--- config.mk ---
export PLATFORM = asap7
export DESIGN_NAME = dmem_arbiter
export DESIGN_NICKNAME = d
export VERILOG_FILES = /design/src/rtl/dmem_arb_pkg.sv /design/src/rtl/dmem_arbiter_rr_pick2.sv /design/src/rtl/dmem_arbiter.sv
export SDC_FILE = /design/constraint.sdc
export NUM_CORES = 1
export LEC_CHECK = 0
export BUFFER_PORTS_ARGS = -buffer_cell BUFx2_ASAP7_75t_R
export CORE_MARGIN = 1.5
export CORE_UTILIZATION = 57
export CORNER = BC
export DETAILED_ROUTE_END_ITERATION = 10
export GPL_TIMING_DRIVEN = 0
export PLACE_DENSITY = 0.93
export SYNTH_ARGS = -nofsm -noshare
export SYNTH_HDL_FRONTEND = slang
export SYNTH_SLANG_ARGS = --single-unit
--- constraint.sdc ---
# times in ps, capacitances in fF
create_clock -name w_clk -period 690 [get_ports w_clk]
set_clock_uncertainty 5 [all_clocks]
set_input_delay 172.5 -clock w_clk [delete_from_list [all_inputs] [get_ports w_clk]]
set_output_delay 172.5 -clock w_clk [all_outputs]
set_load 1 [all_outputs]
--- src/rtl/dmem_arb_pkg.sv ---
// Shared constants and FSM state encoding for the data-memory arbiter.
package dmem_arb_pkg;

  localparam int DEF_AW = 11;
  localparam int DEF_DW = 32;

  typedef enum logic [1:0] {
    S_IDLE   = 2'd0,
    S_ACCESS = 2'd1,
    S_RESP   = 2'd2
  } state_t;

endpackage

--- src/rtl/dmem_arbiter_rr_pick2.sv ---
// Two-way round-robin pick: a lone request wins outright; on a tie the port
// that was not served last wins.
module rr_pick2 (
  input  logic req0,
  input  logic req1,
  input  logic last,
  output logic gnt_valid,
  output logic gnt_id
);

  assign gnt_valid = req0 | req1;
  assign gnt_id    = (req0 & req1) ? ~last : req1;

endmodule

--- src/rtl/dmem_arbiter.sv ---
// Two-port req/ack arbiter in front of a single-port data memory.
// Optional perf counters are built when DMEM_ARB_PERFCNT_EN is defined.
module dmem_arbiter
  import dmem_arb_pkg::*;
#(
  parameter int AW = DEF_AW,
  parameter int DW = DEF_DW
) (
  input  logic          w_clk,
  input  logic          w_rst,
  input  logic          w_req0,
  input  logic          w_we0,
  input  logic [AW-1:0] w_addr0,
  input  logic [DW-1:0] w_wdata0,
  output logic          w_ack0,
  input  logic          w_req1,
  input  logic          w_we1,
  input  logic [AW-1:0] w_addr1,
  input  logic [DW-1:0] w_wdata1,
  output logic          w_ack1,
  output logic [DW-1:0] w_rdata,
  output logic [AW-1:0] w_mem_addr,
  output logic          w_mem_we,
  output logic [DW-1:0] w_mem_din,
  input  logic [DW-1:0] w_mem_dout
`ifdef DMEM_ARB_PERFCNT_EN
  ,
  output logic [31:0]   w_cnt_acc0,
  output logic [31:0]   w_cnt_acc1,
  output logic [31:0]   w_cnt_wait
`endif
);

  state_t        state;
  logic          r_win;
  logic          r_we;
  logic          r_last;
  logic [AW-1:0] r_addr;
  logic [DW-1:0] r_wdata;
  logic [DW-1:0] r_rdata;

  logic          gnt_valid;
  logic          gnt_id;
  logic          other_req;
  logic          load_id;
  logic          sel_we;
  logic [AW-1:0] sel_addr;
  logic [DW-1:0] sel_wdata;

  rr_pick2 u_pick (
    .req0      (w_req0),
    .req1      (w_req1),
    .last      (r_last),
    .gnt_valid (gnt_valid),
    .gnt_id    (gnt_id)
  );

  // In RESP the only candidate is the port that was not just served.
  assign other_req = r_win ? w_req0 : w_req1;

  always_comb begin
    load_id   = (state == S_RESP) ? ~r_win : gnt_id;
    sel_we    = load_id ? w_we1    : w_we0;
    sel_addr  = load_id ? w_addr1  : w_addr0;
    sel_wdata = load_id ? w_wdata1 : w_wdata0;
  end

  always_ff @(posedge w_clk or posedge w_rst) begin
    if (w_rst) begin
      state   <= S_IDLE;
      r_win   <= 1'b0;
      r_we    <= 1'b0;
      r_last  <= 1'b1;
      r_addr  <= '0;
      r_wdata <= '0;
      r_rdata <= '0;
      w_ack0  <= 1'b0;
      w_ack1  <= 1'b0;
    end else begin
      case (state)
        S_IDLE: begin
          w_ack0 <= 1'b0;
          w_ack1 <= 1'b0;
          if (gnt_valid) begin
            r_win   <= load_id;
            r_we    <= sel_we;
            r_addr  <= sel_addr;
            r_wdata <= sel_wdata;
            state   <= S_ACCESS;
          end
        end
        S_ACCESS: begin
          r_rdata <= w_mem_dout;
          r_last  <= r_win;
          w_ack0  <= ~r_win;
          w_ack1  <= r_win;
          state   <= S_RESP;
        end
        S_RESP: begin
          w_ack0 <= 1'b0;
          w_ack1 <= 1'b0;
          if (other_req) begin
            r_win   <= load_id;
            r_we    <= sel_we;
            r_addr  <= sel_addr;
            r_wdata <= sel_wdata;
            state   <= S_ACCESS;
          end else begin
            state <= S_IDLE;
          end
        end
        default: begin
          w_ack0 <= 1'b0;
          w_ack1 <= 1'b0;
          state  <= S_IDLE;
        end
      endcase
    end
  end

  // Decoded from state so that an async reset kills a pending write at once.
  assign w_mem_we   = (state == S_ACCESS) & r_we;
  assign w_mem_addr = r_addr;
  assign w_mem_din  = r_wdata;
  assign w_rdata    = r_rdata;

`ifdef DMEM_ARB_PERFCNT_EN
  logic [31:0] cnt_acc0;
  logic [31:0] cnt_acc1;
  logic [31:0] cnt_wait;

  always_ff @(posedge w_clk or posedge w_rst) begin
    if (w_rst) begin
      cnt_acc0 <= '0;
      cnt_acc1 <= '0;
      cnt_wait <= '0;
    end else begin
      if (w_ack0)
        cnt_acc0 <= cnt_acc0 + 32'd1;
      if (w_ack1)
        cnt_acc1 <= cnt_acc1 + 32'd1;
      if ((w_req0 | w_req1) & ~(w_ack0 | w_ack1))
        cnt_wait <= cnt_wait + 32'd1;
    end
  end

  assign w_cnt_acc0 = cnt_acc0;
  assign w_cnt_acc1 = cnt_acc1;
  assign w_cnt_wait = cnt_wait;
`endif

endmodule

# [Word-level counts from Yosys, hierarchy flattened]
# Cells that the tools add are included.
[word_totals] output_inout_bits=78 ff_bits=82
[classes] n_reduce_logical=3 muxes=23 n_eq_ne=4 bitwise=5
[op_table] cell="two-way mux 32 bit" n=3
[op_table] cell="case mux 32 bit (2 select lines)" n=1
[op_table] cell="two-way mux 11 bit" n=3
[op_table] cell="case mux 11 bit (2 select lines)" n=1
[op_table] cell="two-way mux 1 bit" n=11
[op_table] cell="case mux 2 bit (3 select lines)" n=1
[op_table] cell="inequality test 2 bit, second input constant" n=2
[op_table] cell="case mux 1 bit (2 select lines)" n=2
[op_table] cell="AND reduction 3 bit" n=1
[op_table] cell="AND 1 bit" n=2
[op_table] cell="== test 2 x 1 -> 1 bit, second input constant" n=1
[op_table] cell="== test 2 bit, second input constant" n=1
[op_table] cell="logical NOT 2 bit" n=1
[op_table] cell="two-way mux 2 bit" n=1
[op_table] cell="NOT 1 bit" n=2
[op_table] cell="nonzero test 2 bit" n=1
[op_table] cell="bitwise OR 1 bit" n=1

# [Longest topological paths before layout]
# Gate-level depths: netlist of the first run.
[depth] word_depth=6 mapped_depth=7 ltp_nobuf=4

# [By module]
# A second synthesis of the first run with hierarchy kept.
[unflattened] cells_unflattened=468 area_unflattened_um2=68.220
[by_module_without_submodules] module="dmem_arbiter" n_inst=1 cells_per_inst=465 area_each_um2=67.957
[by_module_without_submodules] module="rr_pick2" n_inst=1 cells_per_inst=3 area_each_um2=0.262

# [Worst setup path before layout of the first run]
# No wires, ideal clock.
[synth_timing] path_kind="input to register" from="input w_req1" to="register r_addr[0] (netlist: w_mem_addr[0])" setup_slack_ps=389.1 t_arrival_ps=281.1 required_ps=670.3 path_stages=5 path_cell_list="AND2x2 > AO211x2 > NAND2x2 > BUFx6f > OA31x2"
[synth_between] elab_chain_len=6 elab_cells_between_ends=12 classes_between="eq/ne: 2; mux: 7; bitwise: 2; reduce/logical: 1"
[synth_rtl] item="start, declared" line_no="dmem_arbiter.sv:16" text="input logic w_req1,"
[synth_rtl] item="AND 1 bit" line_no="dmem_arbiter_rr_pick2.sv:12" text="assign gnt_id = (req0 & req1) ? ~last : req1;"
[synth_rtl] item="two-way mux 1 bit" line_no="dmem_arbiter_rr_pick2.sv:12"
[synth_rtl] item="two-way mux 1 bit" line_no="dmem_arbiter.sv:62" text="load_id = (state == S_RESP) ? ~r_win : gnt_id;"
[synth_rtl] item="two-way mux 11 bit" line_no="dmem_arbiter.sv:64" text="sel_addr = load_id ? w_addr1 : w_addr0;"
[synth_rtl] item="two-way mux 11 bit (on tied branches)" line_no="dmem_arbiter.sv:102, dmem_arbiter.sv:84"
[synth_rtl] item="case mux 11 bit (2 select lines)" line_no="dmem_arbiter.sv:80" text="case (state)"
[synth_rtl] item="end signal, assigned" line_no="dmem_arbiter.sv:87" text="r_addr <= sel_addr;"
[synth_rtl] item="end signal, assigned" line_no="dmem_arbiter.sv:105" text="r_addr <= sel_addr;"
[synth_rtl] item="end, declared" line_no="dmem_arbiter.sv:38" text="logic [AW-1:0] r_addr;"
# Several ways; a longest one is shown, not always the timed one. The select of a mux whose other input is x is not followed.
# A chain may end at the register's enable or synchronous reset.

# [Final worst setup path of the first run]
[layout_timing] from="register state[1]" to="output w_mem_we"
[layout_between] elab_chain_len=2
[layout_rtl] item="start, declared" line_no="dmem_arbiter.sv:34" text="state_t state;"
[layout_rtl] item="start signal, assigned" line_no="dmem_arbiter.sv:70" text="state <= S_IDLE;"
[layout_rtl] item="start signal, assigned" line_no="dmem_arbiter.sv:89" text="state <= S_ACCESS;"
[layout_rtl] item="start signal, assigned" line_no="dmem_arbiter.sv:97" text="state <= S_RESP;"
[layout_rtl] item="== test 2 x 1 -> 1 bit" line_no="dmem_arbiter.sv:122" text="assign w_mem_we = (state == S_ACCESS) & r_we;"
[layout_rtl] item="AND 1 bit" line_no="dmem_arbiter.sv:122"
[layout_rtl] item="end, declared" line_no="dmem_arbiter.sv:23" text="output logic w_mem_we,"
# No other way between the ends.

==> flow_metrics.py, run 1 <==
metrics = {
    "timing": {
        "hold_viol": 0,
        "worst_slack_ps": 314,
        "finalCritPeriodShare_pct": 54.5,
        "max-slew-margin-rel_pct": 73.5,
        "final.min_clock_period_ps": 376,
        "rsz0062_at_grt": "false",
        "slew_violations": 0,
        "setup_tns_ps": 0,
        "max_freq_ghz": 2.66,
        "final-setup-viol-count": 0,
        "worstMarginPinSlew_ps": 84.9,
    },
    "critical_path": {
        "reg2reg_from": "state[1]",
        "path_class": "register to output pin",
        "path_max_fanout": 10,
        "crit_start": "state[1]",
        "required_ps": 513,
        "critical_path_arrival_ps": 198,
        "start_kind": "register",
        "end_kind": "output pin",
    },
    "floorplanning": {
        "dieArea_sq_um": 226,
        "io_pins": 202,
        "die_h_microns": 15.0,
        "core_region_area_sq_um": 142,
        "start_util_pct": 57.9,
        "row_count": 44,
        "die_w_microns": 15.0,
    },
    "yosys": {
        "synth.top_cell.area_share_pct": 37.7,
        "ys_seq_area_share_pct": 37.7,
        "ys_ff_latch": 82,
        "synth_cell_type_count": 20,
        "synthCells": 621,
        "synth_warnings": 1,
        "netlist_area_sq_um": 82.5,
        "synth_area_leaders": "DFFASRHQNx1 (38%), OA31x2 (12%), OA21x2 (9.8%), AO21x1 (9.5%), AO32x1 (6.2%)",
        "avgSynthCellArea_sq_um": 0.133,
        "yosysTopAreaCell": "DFFASRHQNx1",
    },
    "clock_network": {
        "clkSlewWorstSetupHoldPaths_ps": 19,
        "clkLatencyLatePin_ps": 48,
        "cts_hold_buf": 0,
        "cts_buffers": 9,
        "cts_tree": "done",
        "ctsRootBufferMaster": "BUFx4",
        "cts_sinks": 82,
        "ctsResizeCount": 0,
        "post-cts-setup-buffers": 0,
        "clk_path_buf_depth": 2,
        "htree_levels": 3,
    },
    "global_route": {
        "overflow": 0,
        "grt_pass1_wl_microns": 3420,
        "grt_max_degree": 40,
        "grtUsageTotal_pct": 11.7,
        "grt_pass1_vias": 6814,
    },
    "place": {
        "pre_cts_ws_ps": 356,
        "hpwl_microns": 1710,
        "numPortBuffers": 201,
        "gp_congestion": 0.582,
    },
    "detailed_routing": {
        "vias": 7310,
        "wl_m3_microns": 1040,
        "wl_m4_microns": 288,
        "wl_m2_microns": 744,
        "drt_wl_total_microns": 2240,
        "drc": 0,
        "routedWlPerCell_microns": 2.22,
        "antenna_left": 0,
        "vias_per_cell": 7.24,
        "drt_iter0_markers": 277,
        "drtPass1Iterations": 4,
    },
    "pwr": {
        "peakVddDrop_mv": 3.57,
        "power_density_nw_per_um2": 12900,
        "p_leak_nw": 52.2,
    },
    "hold_path": {
        "hp-class": "register to register",
        "min-delay-start": "r_last",
    },
    "finish": {
        "antennaDiodeCount": 0,
        "drive_gt1_share_pct": 49.6,
        "nets": 1040,
        "area_delta_synth_final_pct": 28.2,
    },
    "flow_run": {
        "maxCapViolCount": 0,
    },
    "run_status": {
        "status": "completed",
    },
}
## power breakdown
group / internal (mW) / switching, mW
clock network: 0.0579 / 0.0662
registers: 0.325 / 0.0292
logic: 0.458 / 0.423
## flip-flops by register name, summed over array words and instances (netlist names)
register / count
r_win: 1
r_we: 1
w_mem_din: 32
r_last: 1
state: 2
w_mem_addr: 11
w_ack0: 1
w_ack1: 1
w_rdata: 32
## logic make-up after synthesis
| group | count (synthesis) | share of synthesized area (%) |
|---|---|---|
| and+or+nand+nor | 128 | 13.6 |
| AOI/OAI and AO/OA | 260 | 37.8 |
| buffers and inverters | 150 | 10.9 |
| DFF | 82 | 37.7 |
| other | 1 | 0.0530 |
## area by class of cell
type | instances | area, sq um
Tap cell | 88 | 2.57
Tie cell | 82 | 3.59
Clock inverter | 4 | 0.365
Timing Repair Buffer | 203 | 15.3
Multi-Input combinational cell | 388 | 42.4
Sequential cell | 82 | 31.1
Fill cell | 775 | 36.6
Inverter | 85 | 3.76
Clock buffer | 12 | 1.50
Buffer | 65 | 5.22
## layer usage
layer	part of all wire (%)	global-route usage (%)
M3	46	22.5
M2	33	25.6
M6	0	0
M4	13	3.60
M5	7.4	5.75
M7	0	0
## worst paths after layout
| check | endpoint | slack, ps | cells past startpoint |
|---|---|---|---|
| max | w_mem_we | 314 | 4 |
| min | r_last | 40 | 1 |
| max reg2reg | w_mem_addr[1] | 487 | 5 |
| min reg2reg | r_last | 40 | 1 |
| max in group asynchronous | r_last | 477 | 3 |
| min in group asynchronous | w_rdata[12] | 130 | 2 |
## per-stage QoR
stage | instances | power, mW | area (sq um) | utilization, % | hold slack, ps
after floorplan | 702 | 1.04 | 86.1 | - | 37.8
after global placement | 991 | 1.23 | 103 | 72.5 | 39.4
after detailed placement | 993 | 1.24 | 104 | 73.0 | 40.5
after CTS | 1009 | 1.36 | 106 | 74.3 | 40.6
after global routing | 1009 | 1.40 | 106 | 74.3 | 41.4
final | 1009 | 1.36 | 106 | 74.3 | 40.3
## placed cells by master (no fill, tap or decap), types with 32 or more instances in the layout
cell / synthesis / layout
OA31x2: 44 / 44
AO32x1: 44 / 44
OR3x1: 32 / 32
OA21x2: 79 / 79
AND3x1: 48 / 48
AO21x1: 90 / 90
INVx1: 83 / 82
TIEHIx1: 1 / 82
AND2x2: 45 / 45
BUFx2: 54 / 255
DFFASRHQNx1: 82 / 82
## worst max-delay path, cell delays in order, from the launching register on
cell and delay, ps:
DFFASRHQNx1 56, BUFx2 31, BUFx2 27, AND3x1 20, BUFx2 14
## cells in the mapped netlist, drive strengths merged
| cell type | instances |
|---|---|
| AND2 | 45 |
| AND3 | 48 |
| AO21 | 90 |
| AO211 | 1 |
| AO32 | 44 |
| AOI21 | 1 |
| BUF | 65 |
| DFFASRHQN | 82 |
| INV | 85 |
| NAND2 | 3 |
| OA21 | 79 |
| OA31 | 44 |
| OAI21 | 1 |
| OR3 | 32 |
| TIEHI | 1 |
No activity file was read; power rests on OpenSTA's default activity.
==> run 2: changes to the inputs <==
Settings changed: CORE_UTILIZATION 57 to 48, PLACE_DENSITY 0.93 to 0.84.
Clock period 690 ps to 321 ps, I/O delays scaled along.
==> run 2 against run 1 <==
  * Via count is 1.0% lower
  * Cell area hardly changed
  * Clock-buffer cell count is 2 lower
  * Final cell count is 0.69% higher
  * Combinational power is 110% higher
  * Highest routed layer unchanged
  * Setup slack worse by 280 ps
  * Global-route usage is 1.5 points lower
  * Routed wire length is 0.80% higher
  * Sequential cell count stayed put
  * Non-clock buffer count is 1 lower
  * Sequential power is 110% higher
  * Core utilization is 12 points lower
==> flow_metrics.py, run 2 (synthesis gave the netlist of run 1 again) <==
metrics = {
    "clock_network": {
        "cts_hold_buf": 0,
        "cts_sinks": 82,
        "cts_buffers": 9,
        "ctsRootBufferMaster": "BUFx4",
        "post-cts-setup-buffers": 0,
        "cts_tree": "done",
        "ctsResizeCount": 0,
        "clkSlewWorstSetupHoldPaths_ps": 20,
        "htree_levels": 3,
        "clk_path_buf_depth": 2,
        "clkLatencyLatePin_ps": 49,
    },
    "place": {
        "numPortBuffers": 201,
        "hpwl_microns": 1720,
        "dpl_cell_area_sq_um": 104,
        "gp_congestion": 0.586,
    },
    "finish": {
        "antennaDiodeCount": 0,
        "nFillCells": 950,
        "post-route-cell-area_sq_um": 106,
        "nets": 1039,
        "drive_gt1_share_pct": 49.6,
        "area_delta_synth_final_pct": 28.1,
        "final_common_cell": "BUFx2",
        "layout_common_cells": "BUFx2 (255), AO21x1 (90), INVx1 (82), DFFASRHQNx1 (82), TIEHIx1 (82)",
    },
    "timing": {
        "finalCritPeriodShare_pct": 89.8,
        "hold_viol": 0,
        "final-setup-viol-count": 0,
        "slew_violations": 0,
        "rsz0062_at_grt": "false",
        "setup_tns_ps": 0,
        "max_freq_ghz": 3.47,
        "max-slew-margin-rel_pct": 56.2,
        "worstMarginPinSlew_ps": 140,
        "final.min_clock_period_ps": 288,
    },
    "floorplanning": {
        "start_util_pct": 48.7,
        "die_h_microns": 16.1,
        "core_region_area_sq_um": 169,
        "row_count": 48,
        "die_w_microns": 16.1,
        "io_pins": 202,
        "dieArea_sq_um": 260,
    },
    "global_route": {
        "grt_pass1_vias": 6618,
        "grtUsageTotal_pct": 10.2,
        "overflow": 0,
        "grt_pass1_wl_microns": 3400,
        "grt_max_degree": 43,
    },
    "critical_path": {
        "max_stage_delay_ps": 58,
        "crit_chain": "BUFx2 -> BUFx2 -> AND3x1 -> BUFx2",
        "crit_top_cell": "BUFx2",
        "path_max_fanout": 10,
        "end_kind": "output pin",
        "cp_slowest_cell": "DFFASRHQNx1",
        "critical_path_arrival_ps": 203,
        "start_kind": "register",
        "path_class": "register to output pin",
        "required_ps": 236,
    },
    "pwr": {
        "power_density_nw_per_um2": 27400,
        "peakVddDrop_mv": 6.50,
        "p_leak_nw": 51.7,
    },
    "run_status": {
        "status": "completed",
    },
    "detailed_routing": {
        "drc": 0,
        "drtPass1Iterations": 4,
        "wl_m2_microns": 792,
        "antenna_left": 0,
        "wl_m3_microns": 995,
        "top_layer_used": "M5",
        "drt_iter0_markers": 175,
        "routedWlPerCell_microns": 2.22,
        "drt_wl_total_microns": 2260,
        "vias_per_cell": 7.12,
        "wl_m4_microns": 301,
        "vias": 7237,
    },
    "hold_path": {
        "hp-class": "register to register",
    },
    "flow_run": {
        "maxCapViolCount": 0,
    },
}
[run 2: cell count changes in the layout (fill, tap and decap cells not counted)]
cell / delta
BUFx12: -1
INVx4: +1
BUFx16f: -1
BUFx8: -1
CKINVDCx5p33: +1
[run 2: per-layer routing]
layer  GRT usage, %  vias to the layer above
M7                0                        -
M4             3.32                      143
M6                0                        0
M1                -                     2694
M3             19.0                      612
M2             22.9                     3788
M5             5.04                        0
[run 2: power by group]
part           internal, mW  switching (mW)
Clock                0.0947           0.151
Combinational         0.982           0.901
Sequential            0.700          0.0634
Total                  1.78            1.12
[run 2: path summary, 6_finish.rpt]
| path | startpoint | endpoint | slack [ps] | cells past startpoint |
|---|---|---|---|---|
| setup / recovery | state[1] | w_mem_we | 33 | 4 |
| hold / removal | r_last | r_last | 40 | 1 |
| max in group asynchronous | w_rst | r_last | 159 | 3 |
| min in group asynchronous | w_rst | w_rdata[23] | 55 | 2 |
| setup reg to reg | state[1] | w_mem_din[29] | 115 | 5 |
| hold reg to reg | r_last | r_last | 40 | 1 |
[run 2: critical path: cells and delay by family, from the launching register on]
| family | cells | cell delay, ps |
|---|---|---|
| buffers and inverters | 3 | 73 |
| DFF | 1 | 58 |
| and+or+nand+nor | 1 | 20 |
[run 2: layout make-up]
class,instances,area [sq um],area share [%]
repair buffers,202,15.0,14.2
clock buffers,10,1.09,1.03
flip-flops and latches,82,31.1,29.4
inverters,85,3.76,3.56
plain buffers,65,5.22,4.94
tie cells,82,3.59,3.39
multi-input cells,388,42.4,40.1
clock inverters,6,0.773,0.731
well taps,96,2.80,2.65
[run 2: through the flow]
step / hold WS, ps / power, mW / cells / utilization (%) / worst slack, ps
after floorplan: 37.8 / 2.24 / 702 / - / 20.5
after global placement: 39.5 / 2.65 / 999 / 61.1 / -51.1
after detailed placement: 40.7 / 2.66 / 1000 / 61.3 / 76.8
after CTS: 40.5 / 2.90 / 1016 / 62.4 / 31.8
after global routing: 42.8 / 3.00 / 1016 / 62.4 / 24.5
final: 40.1 / 2.89 / 1016 / 62.4 / 32.8
